## src/rtl/fetch_unit_pkg.sv

```systemverilog
// fetch_unit_pkg: shared fetch-stage state encoding and default constants
package fetch_unit_pkg;
   typedef enum logic [1:0] {S_FETCH, S_WAIT, S_DISCARD, S_HALTED} fetch_state_t;
   localparam logic [15:0] NOP = 16'h0000;
   localparam logic [15:0] DEF_RESET_PC = 16'h0000;
   localparam int DEF_INSTR_BYTES = 2;
endpackage

```

## src/rtl/fetch_unit_buf.sv

```systemverilog
// fetch_buf: one-entry PC/instruction holding register with full flag
module fetch_buf
   import fetch_unit_pkg::*;
#(
   parameter int W = 16
) (
   input  logic         clk,
   input  logic         rst,
   input  logic         clr,
   input  logic         load,
   input  logic [W-1:0] pc_in,
   input  logic [15:0]  instr_in,
   output logic         full,
   output logic [W-1:0] pc,
   output logic [15:0]  instr
);
   always_ff @(posedge clk or negedge rst)
      if (!rst) begin
         full  <= 1'b0;
         pc    <= '0;
         instr <= NOP;
      end else if (clr) begin
         full  <= 1'b0;
      end else if (load) begin
         full  <= 1'b1;
         pc    <= pc_in;
         instr <= instr_in;
      end
endmodule

```

## src/rtl/fetch_unit.sv

```systemverilog
// fetch_unit: instruction fetch stage driving IF/ID; FETCH_PERF_EN adds perf counters
module fetch_unit
   import fetch_unit_pkg::*;
#(
   parameter int                PC_W        = 16,
   parameter logic [PC_W-1:0]   RESET_PC    = DEF_RESET_PC,
   parameter int                INSTR_BYTES = DEF_INSTR_BYTES
) (
   input  logic            clk,
   input  logic            rst,
   output logic            imem_req,
   output logic [PC_W-1:0] imem_addr,
   input  logic            imem_ready,
   input  logic [15:0]     imem_data,
   input  logic            hold,
   input  logic            redirect,
   input  logic [PC_W-1:0] redirect_pc,
   input  logic            halt,
   output logic            ifid_write,
   output logic [PC_W-1:0] ifid_pc,
   output logic [15:0]     ifid_instr,
   output logic            ifid_flush,
   output logic            ifid_stall
`ifdef FETCH_PERF_EN
   ,
   output logic [15:0]     perf_wait_cnt,
   output logic [15:0]     perf_flush_cnt
`endif
);
   fetch_state_t state, state_nx;
   logic [PC_W-1:0] pc, pc_nx, tgt, tgt_nx, pc_inc, buf_pc;
   logic [15:0] buf_instr;
   logic run, halt_pend, halt_pend_nx, halt_now, buf_full, buf_clr, buf_load, done, outst;
   // run keeps every output quiet until the first edge after reset release
   always_ff @(posedge clk or negedge rst)
      if (!rst) begin
         state     <= S_FETCH;
         pc        <= RESET_PC;
         tgt       <= '0;
         halt_pend <= 1'b0;
         run       <= 1'b0;
      end else begin
         state     <= state_nx;
         pc        <= pc_nx;
         tgt       <= tgt_nx;
         halt_pend <= halt_pend_nx;
         run       <= 1'b1;
      end
   always_comb begin
      state_nx     = state;
      pc_nx        = pc;
      tgt_nx       = tgt;
      halt_pend_nx = halt_pend;
      if (!run) begin
         state_nx = state;
      end else if (redirect) begin
         halt_pend_nx = 1'b0;
         state_nx     = outst ? S_DISCARD : S_FETCH;
         tgt_nx       = outst ? redirect_pc : tgt;
         pc_nx        = outst ? pc : redirect_pc;
      end else if (state == S_DISCARD) begin
         state_nx = imem_ready ? S_FETCH : S_DISCARD;
         pc_nx    = imem_ready ? tgt : pc;
      end else if (done) begin
         pc_nx        = pc_inc;
         state_nx     = halt_now ? S_HALTED : S_FETCH;
         halt_pend_nx = 1'b0;
      end else if (state == S_FETCH && halt_now) begin
         state_nx     = S_HALTED;
         halt_pend_nx = 1'b0;
      end else if (outst) begin
         state_nx     = S_WAIT;
         halt_pend_nx = halt_now;
      end
   end
   always_comb begin
      pc_inc     = pc + PC_W'(INSTR_BYTES);
      halt_now   = halt | halt_pend;
      imem_req   = run & ((state == S_FETCH & !buf_full & !halt_now) | state == S_WAIT | state == S_DISCARD);
      imem_addr  = pc;
      outst      = imem_req & !imem_ready;
      done       = imem_req & imem_ready & (state != S_DISCARD);
      ifid_flush = run & redirect;
      ifid_write = !ifid_flush & !hold & (buf_full | done);
      ifid_pc    = !ifid_write ? '0 : buf_full ? buf_pc : pc_inc;
      ifid_instr = !ifid_write ? NOP : buf_full ? buf_instr : imem_data;
      ifid_stall = !ifid_write & !ifid_flush;
      buf_clr    = ifid_flush | (buf_full & !hold);
      buf_load   = !ifid_flush & done & hold;
   end
   fetch_buf #(.W(PC_W)) u_buf (
      .clk      (clk),
      .rst      (rst),
      .clr      (buf_clr),
      .load     (buf_load),
      .pc_in    (pc_inc),
      .instr_in (imem_data),
      .full     (buf_full),
      .pc       (buf_pc),
      .instr    (buf_instr)
   );
`ifdef FETCH_PERF_EN
   always_ff @(posedge clk or negedge rst)
      if (!rst) begin
         perf_wait_cnt  <= '0;
         perf_flush_cnt <= '0;
      end else begin
         perf_wait_cnt  <= perf_wait_cnt + 16'(outst && perf_wait_cnt != 16'hFFFF);
         perf_flush_cnt <= perf_flush_cnt + 16'(ifid_flush && perf_flush_cnt != 16'hFFFF);
      end
`endif
endmodule
```

## config.mk

```make
export PLATFORM = ihp-sg13g2
export DESIGN_NAME = fetch_unit
export DESIGN_NICKNAME = d
export VERILOG_FILES = /design/src/rtl/fetch_unit_pkg.sv /design/src/rtl/fetch_unit_buf.sv /design/src/rtl/fetch_unit.sv
export SDC_FILE = /design/constraint.sdc
export NUM_CORES = 1
export LEC_CHECK = 0
export BUFFER_PORTS_ARGS = -buffer_cell sg13g2_buf_2
export CORE_ASPECT_RATIO = 0.8
export CORE_MARGIN = 22
export CORE_UTILIZATION = 51
export DETAILED_ROUTE_END_ITERATION = 10
export PLACE_DENSITY_LB_ADDON = 0.15
export SLEW_MARGIN = 20
export SYNTH_ARGS = -nofsm -noshare
export SYNTH_HDL_FRONTEND = slang
export SYNTH_SLANG_ARGS = --single-unit
```

## constraint.sdc

```tcl
create_clock -name clk -period 1.1 [get_ports clk]
set_input_delay 0.055 -clock clk [delete_from_list [all_inputs] [get_ports clk]]
set_output_delay 0.055 -clock clk [all_outputs]
set_load 0.1 [all_outputs]
```

* Word-level counts from Yosys, hierarchy flattened
Cells that the tools add are included.
** Word-level totals
- Register bits :: 69
- Latch bits :: 0
- Memory bits (writable) :: 0
- ROM bits :: 0
- Input bits :: 38
- Memories :: 0
** Operators by class
- Add/sub/neg operators :: 1
- Multiply operators :: 0
- Div/mod/pow operators :: 0
- Order comparisons :: 0
- Equality and inequality tests :: 6
- Shift-type cells :: 0
- Muxes and demuxes :: 24
- Bitwise gates (word level) :: 19
- Reduce and logical (&&, ||, !) cells :: 17
** Operator list (count)
- two-way mux 16 bit :: 9
- adder 16 x 2 -> 16 bit, second input constant :: 1
- two-way mux 2 bit :: 8
- bitwise AND 1 bit :: 13
- two-way mux 1 bit :: 7
- logical NOT 1 bit :: 6
- != test 2 bit, second input constant :: 3
- AND reduction 3 bit :: 2
- OR 1 bit :: 5
- nonzero test 5 bit :: 1
- AND reduction 2 bit :: 2
- AND reduction 4 bit :: 1
- nonzero test 4 bit :: 1
- != test 3 bit, second input constant :: 1
- nonzero test 3 bit :: 1
- == test 2 x 1 -> 1 bit, second input constant :: 1
- == test 2 bit, second input constant :: 1
- logical NOT 2 bit :: 1
- nonzero test 2 bit :: 1
- logical AND 1 bit :: 1
- NOT 1 bit :: 1

* Longest topological paths before layout
Gate-level depths: netlist of the first run.
- Depth after elaboration :: 12
- Mapped depth :: 9
- Depth with buffers taken out :: 5

* Hierarchy
A second synthesis of the first run with hierarchy kept.
** Unflattened totals
- Cell total of the unflattened synthesis :: 442
- Area total of the unflattened synthesis :: 7366.4 µm²
** Modules (own cells, without submodules)
- fetch_unit :: instances 1, cells an instance 370, area each 4978.6 µm²
- fetch_buf :: instances 1, cells an instance 72, area each 2387.8 µm²

* Least setup slack after synthesis of the first run
OpenSTA, ideal clock, no wires.
- Kind :: register -> output
- Start point :: reg pc[8] (netlist: imem_addr[8])
- End point :: out ifid_pc[11]
- Data arrival time :: 2151 ps
- Data required time :: 1045 ps
- Setup slack :: -1106 ps
- Cell stages (with the launch flop) :: 6
- Cells stage by stage :: dfrbpq_1 nand3_1 nor3_2 xnor2_1 nor2_1 nor3_1
** On the way
- Cells in the longest elaborated chain, start to end :: 3
** RTL lines
- from (decl) :: RTL line fetch_unit.sv:31 : logic [PC_W-1:0] pc, pc_nx, tgt, tgt_nx, pc_inc, buf_pc;
- from (signal assigned) :: RTL line fetch_unit.sv:44 : pc <= pc_nx;
- adder 16 x 2 -> 16 bit :: RTL line fetch_unit.sv:77 : pc_inc = pc + PC_W'(INSTR_BYTES);
- two-way mux 16 bit (2 in series) :: RTL line fetch_unit.sv:85 : ifid_pc = !ifid_write ? '0 : buf_full ? buf_pc : pc_inc;
- to (decl) :: RTL line fetch_unit.sv:20 : output logic [PC_W-1:0] ifid_pc,
Every way passes these cells.

* Final worst setup path of the first run
- Start point :: reg pc[3] (netlist: imem_addr[3])
- End point :: out ifid_pc[13]
The elaborated chain is that of the path after synthesis.

==> flow_metrics.tcl, run 1 <==
set metrics [dict create \
    clk_pin_slew_ps 40 \
    fanout_violations 1 \
    p_sw_share_pct 32.2 \
    min_period_ps 1590 \
    grt_max_degree 17 \
    place_congestion 0.503 \
    grt_pass1_wl_um 30500 \
    seq_area_frac_synth_pct 45.1 \
    wire_per_inst_um 28.5 \
    io_buffers 89 \
    ir_drop_mv 15.1 \
    top_layer "Metal5" \
    via_count 4403 \
    synth_cells 446 \
    cp_max_fo 8 \
    drc 0 \
    insertedDiodeCount 0 \
    fin_hold_ws_ps 67.9 \
    root_buffer "buf_4" \
    die_x_um 180 \
    clockPowerShare_pct 17.4 \
    tritoncts "done" \
    reg2reg_depth 9 \
    required_ps 1040 \
    grt.overflow.total 0 \
    n_tap_cell 0 \
    post-route-period-util_pct 145 \
    rows 28 \
    rr_startpoint "halt_pend" \
    power.leakage_nw 292 \
    max-clock-path-buffers 2 \
    multi_input_area_um2 3690 \
    fillers 394 \
    whs_path_depth 4 \
    seqPwrFrac_pct 45.7 \
    antenna_found_initial 0 \
    crit_slowest_cell "dfrbpq_2" \
    worstSetupPathType "flip-flop to output port" \
    worstHoldPathType "input port to flip-flop" \
    synth_area_leader_cell "dfrbpq_1" \
    pwr-share-comb_pct 36.9 \
    fin_util_pct 87.1 \
    tightest_slew_ps 251 \
    rrSetupSlack_ps -240 \
    synthDistinctLibCells 36 \
    critPathBufInv 2 \
    ctsHtreeMaxLevel 4 \
    setup_slack_ps -490 \
    drtPass1Iterations 4 \
    pre_cts_ws_ps -129 \
    wl_metal3_um 7670 \
    p_per_area_nw_per_um2 895 \
    max_freq_ghz 0.629 \
    synthTopCellsByArea "dfrbpq_1, mux2_1, nor2_1, o21ai_1, a21oi_1" \
    cts.sinks 69 \
    start_util_pct 52.3 \
    hpwl_um 13700 \
    final_net_count 748 \
    hold_end "state[0]" \
    grt_pass1_vias 4334 \
    reg2reg_to "imem_addr[1]" \
    worstHoldStart "imem_ready" \
    critPathMaxStageDelay_ps 190 \
    synth_nets 484 \
    antenna_left 0 \
    arrival_ps 1530 \
    syn2layout_area_growth_pct 66.7 \
    fin_cells 723 \
    clk_latency_ps 340 \
    slew_headroom_pct 90.0 \
    wirelength_um 20600 \
    syn_area_um2 7490 \
    layout-drive-gt1-share_pct 35.8 \
    avgSynthCellArea_um2 16.8 \
    hold_viol_final 0 \
    end_kind "output port" \
    ys_seq_elements 69 \
    finalSetupViolations 99 \
    crit_chain "nand4_1 -> buf_4 -> nor4_2 -> xor2_1 -> o21ai_1 -> nor2_2 -> buf_16" \
    drv_slew 0 \
    crit_family "simple AND/OR/NAND/NOR gates" \
    grt.total_usage_pct 9.81 \
    failed_checks "max-fanout violations, negative setup slack" \
    power.internal_mw 7.57 \
    cts_buffers 17 \
    seq_area_um2 3410 \
    critPathLaunchType "flip-flop" \
    synth_top_area_share_pct 45.1 \
    pin_count 90 \
    rsz0062_at_grt "true" \
    die_h_um 152 \
    switchingPower_mw 3.60 \
    power_mw 11.2 \
    via_per_inst 6.09 \
    drv_cap 0 \
    fin_worst_skew_ps 12.7 \
    status "finished with violations" \
    die_area_um2 27400 \
    core_area_um2 14300 \
    metal4_length_um 1320 \
    drt-initial-drc-count 320 \
    ys_warn_count 1 \
    place_inst 628 \
    metal2Wirelength_um 11600 \
]
-- cell type report --
cell class | count | share of cell area, %
timing repair buffer | 285 | 38.1
tie | 1 | 0.0581
multi-input combinational | 321 | 29.6
inverter | 15 | 1.05
sequential | 69 | 27.4
clock buffer | 21 | 3.37
clock inverter | 11 | 0.480
-- per-stage QoR --
step / instance area [um^2] / setup TNS, ps
2_1_floorplan: 7810 / -8860
3_3_place_gp: 10600 / -1690
3_5_place_dp: 10600 / -3340
4_1_cts: 12300 / -15320
5_1_grt: 12500 / -28430
6_report: 12500 / -21130
-- metal layers --
metal,vias to the layer above,global-route usage [%]
Metal2,2059,27.2
Metal5,-,0
Metal1,2132,-
Metal3,210,13.1
Metal4,2,0.538
-- worst max-delay path by stage --
stage                  from          end  slack (ps)  cells after the start
6_report       imem_addr[3]  ifid_pc[13]        -490                      7
5_1_grt        imem_addr[3]  ifid_pc[13]        -580                      7
4_1_cts        imem_addr[3]  ifid_pc[11]        -460                      8
3_5_place_dp   imem_addr[2]  ifid_pc[12]        -130                      7
3_3_place_gp   imem_addr[2]  ifid_pc[11]         -80                      8
2_1_floorplan  imem_addr[1]  ifid_pc[11]        -470                      7
-- what timing repair did --
| item | CTS | global route |
|---|---|---|
| setup buffers | 30 | 14 |
| endpoints found under the hold margin | 46 | 0 |
| gates resized for setup | 66 | 23 |
| pin swaps | 29 | 31 |
| hold buffers | 34 | 0 |
| setup endpoints to repair | 83 | 101 |
-- power by group through the flow --
| stage | combinational (mW) | clock, mW | sequential [mW] |
|---|---|---|---|
| after floorplan | 1.74 | 0 | 5.84 |
| after global placement | 3.57 | 0 | 5.06 |
| after detailed placement | 3.66 | 0 | 5.09 |
| after CTS | 3.96 | 1.94 | 5.08 |
| after global routing | 4.35 | 2.06 | 5.17 |
| final | 4.12 | 1.95 | 5.11 |
-- synth_stat cells, drive strengths merged --
| master | n |
|---|---|
| nand4 | 4 |
| nor4 | 7 |
| a221oi | 10 |
| nor2 | 60 |
| a21oi | 34 |
| nand3b | 2 |
| and3 | 6 |
| nand2 | 20 |
| nand3 | 7 |
| a21o | 3 |
| a22oi | 7 |
| o21ai | 46 |
| and2 | 2 |
| inv | 15 |
| nor3 | 11 |
| xnor2 | 7 |
| dfrbpq | 69 |
| xor2 | 7 |
| or3 | 3 |
| tiehi | 1 |
| buf | 40 |
| nand2b | 13 |
| and4 | 1 |
| or2 | 1 |
| mux2 | 46 |
| nor2b | 24 |
-- registers in the layout, indices dropped and copies added, names as in the netlist --
name / count
u_buf.full: 1
imem_addr: 16
tgt: 16
u_buf.instr: 16
halt_pend: 1
state: 2
u_buf.pc: 16
run: 1
-- worst min-delay path, stage by stage --
cell and delay [ps]:
buf_2 100, nand2_1 50, o21ai_1 60, a22oi_1 80
-- cell families after synthesis --
kind of cell,share of synthesized area (%)
and+or+nand+nor,19.6
AOI/OAI and AO/OA,13.2
DFF,45.1
buffers and inverters,8.11
muxes,11.1
xor gates and xnor gates,2.71
other,0.0969
-- cell usage in the layout (no fill, tap or decap), types with 2 or more instances in the layout --
cell type and count:
a21o_1 2, a21oi_1 28, a21oi_2 6, a221oi_1 10
a22oi_1 7, and2_1 2, and3_1 6, buf_1 99
buf_16 47, buf_2 75, buf_4 12, buf_8 39
dfrbpq_1 50, dfrbpq_2 19, dlygate4sd3_1 34, inv_1 22
mux2_1 46, nand2_1 15, nand2_2 5, nand2b_1 13
nand3_1 7, nand3b_1 2, nand4_1 4, nor2_1 21
nor2_2 39, nor2b_1 22, nor2b_2 2, nor3_1 5
nor3_2 6, nor4_1 3, nor4_2 4, o21ai_1 46
or3_1 3, xnor2_1 7, xor2_1 7
No activity file was read; power rests on OpenSTA's default activity.
==> run 2, diff against run 1 <==
Settings changed: SYNTH_HIERARCHICAL set to 1.
==> run 2 against run 1 <==
The flow still finishes with violations (max-fanout violations, negative setup slack). Combinational power rose by 50%. Die area fell by 1.2%. Clock skew fell by 8.3 ps. Cell area rose by 1.5%. Worst hold slack improved by 12 ps. Largest cell class unchanged. Area after synthesis fell by 1.7%. Global-route usage rose by 0.66 points. Cell count rose by 3.2%. Flip-flop and latch count did not move. Count of clock-buffer cells in the layout did not move. Highest routed layer unchanged. Non-clock buffer count rose by 21.
==> flow_metrics.tcl, run 2 <==
set metrics [dict create \
    syn2layout_area_growth_pct 72.0 \
    grt_max_degree 17 \
    crit_slowest_cell "xor2_1" \
    drtPass1Iterations 5 \
    ys_seq_elements 69 \
    insertedDiodeCount 0 \
    rrSetupSlack_ps -400 \
    required_ps 1040 \
    power_mw 13.6 \
    synth_comb_area_leader "simple AND/OR/NAND/NOR gates" \
    place_congestion 0.503 \
    power.leakage_nw 277 \
    rsz0062_at_grt "true" \
    clk_pin_slew_ps 40 \
    final_net_count 771 \
    die_h_um 151 \
    pwr-share-comb_pct 45.2 \
    fillers 357 \
    root_buffer "buf_4" \
    clk_latency_ps 340 \
    yosys-mux-area-fraction_pct 12.9 \
    rows 28 \
    ir_drop_mv 9.50 \
    crit_chain "nand4_1 -> buf_4 -> buf_2 -> buf_8 -> nor3_2 -> xor2_1 -> a21oi_2 -> nor2_2 -> buf_16" \
    synth_top_area_share_pct 45.9 \
    worstSetupPathType "flip-flop to output port" \
    io_buffers 89 \
    die_x_um 178 \
    ys_warn_count 4 \
    pin_count 90 \
    max_freq_ghz 0.609 \
    slew_headroom_pct 89.7 \
    avgSynthCellArea_um2 16.7 \
    seqPwrFrac_pct 40.3 \
    synth-xor-area-share_pct 2.76 \
    finalSetupViolations 103 \
    synthDistinctLibCells 32 \
    antenna_found_initial 0 \
    syn_area_um2 7370 \
    max-clock-path-buffers 2 \
    grt.total_usage_pct 10.5 \
    drt-initial-drc-count 478 \
    n_tap_cell 0 \
    yosysMostFrequentCell "dfrbpq_1" \
    worstHoldPathType "input port to flip-flop" \
    grt_pass1_vias 4553 \
    synth_compound_area_share_pct 11.8 \
    tritoncts "done" \
    crit_path_start "imem_addr[1]" \
    seq_area_frac_synth_pct 45.9 \
    cp_max_fo 5 \
    reg2reg_to "u_buf/pc[15]" \
    final_common_cell "buf_1" \
    core_area_um2 14200 \
    reg2reg_depth 11 \
    end_kind "output port" \
    switchingPower_mw 4.86 \
    via_count 4976 \
    synthTopCellsByArea "dfrbpq_1, mux2_1, nor2_1, a21oi_1, o21ai_1" \
    hpwl_um 13600 \
    status "finished with violations" \
    setup_slack_ps -543 \
    tightest_slew_ps 258 \
    ctsHtreeMaxLevel 4 \
    hold_viol_final 0 \
    rr_startpoint "imem_addr[5]" \
    arrival_ps 1590 \
    clockPowerShare_pct 14.5 \
    seq_area_um2 3410 \
    power.internal_mw 8.77 \
    synth_simple_gate_area_share_pct 18.6 \
    wirelength_um 24500 \
    start_util_pct 52.0 \
    fin_worst_skew_ps 4.40 \
    synth_cells 442 \
    cts.sinks 69 \
    yosys-top-cells-count "dfrbpq_1, nor2_1, mux2_1, a21oi_1, o21ai_1" \
    critPathLaunchType "flip-flop" \
    drc 0 \
    antenna_left 0 \
    synth_nets 480 \
    grt_pass1_wl_um 32000 \
    p_per_area_nw_per_um2 1080 \
    drv_slew 0 \
    whs_path_depth 4 \
    multi_input_area_um2 3650 \
    post-route-period-util_pct 149 \
    min_period_ps 1640 \
    wire_per_inst_um 32.8 \
    drv_cap 0 \
    grt.overflow.total 0 \
    fin_hold_ws_ps 80.3 \
    layout-drive-gt1-share_pct 35.1 \
    synth_area_leader_cell "dfrbpq_1" \
    failed_checks "max-fanout violations, negative setup slack" \
    hold_end "halt_pend" \
    synthFlopType "dfrbpq_1" \
    fanout_violations 1 \
    final_cell_mix "buf_1, buf_2, dfrbpq_1" \
    die_area_um2 27000 \
    cts_buffers 17 \
    critPathMaxStageDelay_ps 220 \
    via_per_inst 6.67 \
    worstHoldStart "redirect" \
    p_sw_share_pct 35.7 \
]
==> run 2: cell count changes in the layout (fill, tap and decap cells not counted), moves of 9 or more <==
| cell | before | now |
|---|---|---|
| nor2b_1 | 22 | 6 |
| and2_1 | 2 | 21 |
| a21oi_2 | 6 | 15 |
| nor2_2 | 39 | 27 |
| inv_1 | 22 | 34 |
| o21ai_1 | 46 | 28 |
| buf_1 | 99 | 115 |
==> run 2: layout make-up <==
cell class	count	share of cell area [%]
clock buffers	21	3.32
clock inverters	11	0.473
inverters	25	1.27
multi-input cells	313	28.8
flip-flops and latches	69	26.9
tie cells	1	0.0573
repair buffers	306	39.2
==> run 2: kinds of logic (layout without fill, tap and decap cells) <==
logic type,count (synthesis),after routing
xor+xnor,14,14
compound gates,87,87
flops,69,69
mux,52,52
buf+inv,59,363
other cells,1,1
simple gates,160,160
==> run 2: what timing repair did <==
action,in CTS,in global routing
pin swaps,30,47
resized for setup,68,56
hold buffers,33,0
setup buffers,54,35
endpoints found under the setup margin,98,101
hold endpoints to repair,45,0
==> run 2: how the worst max path moves through the flow <==
stage | to | slack (ps) | depth (start not counted)
2_1_floorplan | ifid_pc[7] | -460 | 7
5_1_grt | ifid_pc[8] | -630 | 9
3_3_place_gp | u_buf/pc[9] | -110 | 8
3_5_place_dp | u_buf/pc[9] | -160 | 8
6_report | ifid_pc[8] | -540 | 9
4_1_cts | ifid_pc[15] | -450 | 7
==> run 2: metrics by stage <==
stage / utilization (%) / setup slack [ps] / instances / cell area (um^2) / setup TNS, ps
after global placement: 73.1 / -109 / 622 / 10400 / -5030
final: 89.4 / -543 / 746 / 12700 / -29950
after CTS: 86.2 / -449 / 736 / 12200 / -19440
after floorplan: - / -455 / 442 / 7720 / -18320
after global routing: 89.4 / -631 / 746 / 12700 / -35850
after detailed placement: 73.1 / -161 / 622 / 10400 / -7750
==> run 2: critical path: cells and delay by family, from the launching register on <==
family / cells / cell delay, ps
buffers and inverters: 4 / 390
and+or+nand+nor: 3 / 320
xor gates and xnor gates: 1 / 220
DFF: 1 / 200
AOI/OAI and AO/OA: 1 / 110
==> run 2: per-layer routing <==
| layer | vias to the layer above | GRT usage, % | wire (um) | part of all wire [%] |
|---|---|---|---|---|
| Metal1 | 2171 | - | - | - |
| Metal2 | 2365 | 28.8 | 12400 | 50 |
| Metal3 | 420 | 14.2 | 9170 | 37 |
| Metal4 | 20 | 0.609 | 2830 | 12 |
| Metal5 | - | 0 | 130 | 0.53 |
==> run 2: power by group through the flow <==
stage          combinational (mW)  sequential, mW  clock, mW
2_1_floorplan                2.46            6.27          0
3_3_place_gp                 4.80            5.43          0
3_5_place_dp                 4.90            5.47          0
4_1_cts                      5.47            5.43       1.93
5_1_grt                      6.49            5.56       2.08
6_report                     6.16            5.50       1.97
==> run 3, diff against run 2 <==
Settings changed: ABC_AREA set to 1, CORE_UTILIZATION 51 to 50, SLEW_MARGIN 20 to 30.
Clock period 1.1 ns to 1.5 ns, I/O delays scaled along.
==> run 3 against run 2 <==
The flow still finishes with violations (max-fanout violations, negative setup slack). Sequential power fell by 27%. Non-clock buffer count decreased by 71. Global-route usage is 1.5 points lower. Worst setup slack improved by 190 ps. Area after synthesis decreased by 3.7%. Clock power shrank 29%. Synthesized cell count up 5.0%. Routed wire length decreased by 28%. Critical endpoint is now ifid_pc[14]. Largest power group is now registers.
==> flow_metrics.tcl, run 3 <==
set metrics [dict create \
    reg2reg_to "u_buf/pc[14]" \
    synthFlopType "dfrbpq_1" \
    synth_cells 464 \
    rrSetupSlack_ps -10 \
    synthDistinctLibCells 26 \
    clk_pin_slew_ps 30 \
    rr_startpoint "imem_addr[2]" \
    grt_pass1_vias 4055 \
    clockPowerShare_pct 15.3 \
    grt.total_usage_pct 8.94 \
    placed_area_um2 9660 \
    synth_comb_area_leader "simple AND/OR/NAND/NOR gates" \
    ir_drop_mv 12.7 \
    fin_hold_ws_ps 47.2 \
    drt-initial-drc-count 262 \
    ys_seq_elements 69 \
    final_cell_mix "buf_1, nand2_1, nand2_2" \
    root_buffer "buf_4" \
    hold_end "halt_pend" \
    metal4_length_um 530 \
    wl_metal3_um 7200 \
    pin_count 90 \
    wire_per_inst_um 25.2 \
    place_congestion 0.506 \
    metal2Wirelength_um 10000 \
    critPathBufInv 1 \
    start_util_pct 50.4 \
    yosys-mux-area-fraction_pct 4.09 \
    cts.sinks 69 \
    min_period_ps 1850 \
    synth_simple_gate_area_share_pct 28.0 \
    pre_cts_ws_ps -31.3 \
    grt_max_degree 17 \
    power.internal_mw 5.95 \
    synthTopCellsByArea "dfrbpq_1, nand2_2, nand2_1, a21oi_1, nand3_1" \
    yosysMostFrequentCell "nand2_1" \
    switchingPower_mw 3.15 \
    worstSetupPathType "flip-flop to output port" \
    setup_tns_ps -6450 \
    die_area_um2 26700 \
    critPathMaxStageDelay_ps 190 \
    crit_slowest_cell "dfrbpq_2" \
    critPathMostFrequentCell "nor3_2" \
    end_kind "output port" \
    tritoncts "done" \
    p_per_area_nw_per_um2 791 \
    seq_area_frac_synth_pct 47.7 \
    max-clock-path-buffers 2 \
    ctsHtreeMaxLevel 4 \
    hpwl_um 12700 \
    critPathLaunchType "flip-flop" \
    cp_max_fo 4 \
    grt.overflow.total 0 \
    rows 28 \
    syn_area_um2 7090 \
    final_net_count 729 \
    synth_area_leader_cell "dfrbpq_1" \
    die_h_um 151 \
    insertedDiodeCount 0 \
    avgSynthCellArea_um2 15.3 \
    syn2layout_area_growth_pct 62.1 \
    synth_nets 502 \
    synth_compound_area_share_pct 12.1 \
    via_count 3979 \
    slew_headroom_pct 90.0 \
    tightest_slew_ps 251 \
    ys_warn_count 4 \
    clk_latency_ps 330 \
    via_per_inst 5.65 \
    pwr-share-comb_pct 40.6 \
    fin_cells 704 \
    seq_area_um2 3390 \
    fanout_violations 1 \
    post-route-period-util_pct 124 \
    synth_top_area_share_pct 47.7 \
    io_buffers 89 \
    antenna_found_initial 0 \
    yosys-top-cells-count "nand2_1, dfrbpq_1, nand2_2, a21oi_1, nand3_1" \
    arrival_ps 1780 \
    reg2reg_depth 11 \
    max_freq_ghz 0.539 \
    whs_path_depth 4 \
    power.leakage_nw 302 \
    place_inst 601 \
    worstHoldPathType "input port to flip-flop" \
    drtPass1Iterations 4 \
    drc 0 \
    antenna_left 0 \
    worstHoldStart "redirect" \
    p_sw_share_pct 34.7 \
    final_common_cell "buf_1" \
    die_x_um 177 \
    core_area_um2 14100 \
    wirelength_um 17800 \
    fin_worst_skew_ps 3.07 \
    cts_buffers 17 \
    finalSetupViolations 35 \
    final_area_um2 11500 \
    hold_viol_final 0 \
    crit_chain "nand2_2 -> nor3_2 -> nand4_1 -> nor3_2 -> nand3_1 -> nor3_2 -> xor2_1 -> nor2_1 -> nor3_2 -> buf_16" \
    power_mw 9.10 \
    layout-drive-gt1-share_pct 39.8 \
    seqPwrFrac_pct 44.1 \
    rsz0062_at_grt "true" \
    n_tap_cell 0 \
    failed_checks "max-fanout violations, negative setup slack" \
    multi_input_area_um2 3520 \
    required_ps 1420 \
    fillers 518 \
    drv_slew 0 \
    setup_slack_ps -355 \
    crit_family "simple AND/OR/NAND/NOR gates" \
    status "finished with violations" \
    drv_cap 0 \
    fin_util_pct 81.7 \
    grt_pass1_wl_um 27100 \
    synth-xor-area-share_pct 1.64 \
]
## run 3: area by class of cell
| cell class | count | area share [%] |
|---|---|---|
| Clock buffer | 21 | 3.66 |
| Clock inverter | 11 | 0.521 |
| Inverter | 33 | 1.80 |
| Multi-Input combinational cell | 334 | 30.6 |
| Sequential cell | 69 | 29.5 |
| Tie cell | 1 | 0.0631 |
| Timing Repair Buffer | 235 | 33.8 |
## run 3: power by group through the flow
stage          combinational, mW  clock (mW)  sequential [mW]
6_report                    3.69        1.39             4.01
4_1_cts                     3.51        1.41             4.00
3_3_place_gp                3.23           0             3.99
3_5_place_dp                3.28           0             4.02
5_1_grt                     3.93        1.50             4.07
2_1_floorplan               1.63           0             4.54
## run 3: worst reg2reg max path: cells and delay by family (launching register included)
family	cells	stage delay, ps
buf+inv	2	170
flops	1	190
xor+xnor	1	160
simple gates	8	880
## run 3: worst max path at each step
stage	start	to	slack, ps	cells past startpoint
3_5_place_dp	state[1]	u_buf/pc[13]	-30	11
4_1_cts	imem_addr[3]	ifid_pc[14]	-340	10
3_3_place_gp	imem_addr[4]	ifid_pc[14]	30	10
6_report	imem_addr[2]	ifid_pc[14]	-350	10
5_1_grt	imem_addr[2]	ifid_pc[14]	-500	10
2_1_floorplan	imem_addr[2]	ifid_pc[14]	-620	9
## run 3: cells by family after synthesis
logic type             Yosys count
other                            1
flip-flops                      69
multiplexers                    16
AO/OA/AOI/OAI                   85
buffers and inverters           60
AND/OR/NAND/NOR                225
XOR/XNOR                         8
## run 3: metal layers
layer	share of wire, %	GRT usage (%)	vias to the layer above
Metal1	-	-	2061
Metal2	56	23.9	1812
Metal3	41	13.3	106
Metal4	3.0	0	0
Metal5	0	0	-
## run 3: what timing repair did
item / 4_1_cts / 5_1_grt
endpoints found under the setup margin: 57 / 90
pin swaps: 9 / 14
setup buffers: 26 / 20
gates resized for setup: 35 / 50
hold endpoints to repair: 39 / 0
hold buffers: 33 / 0
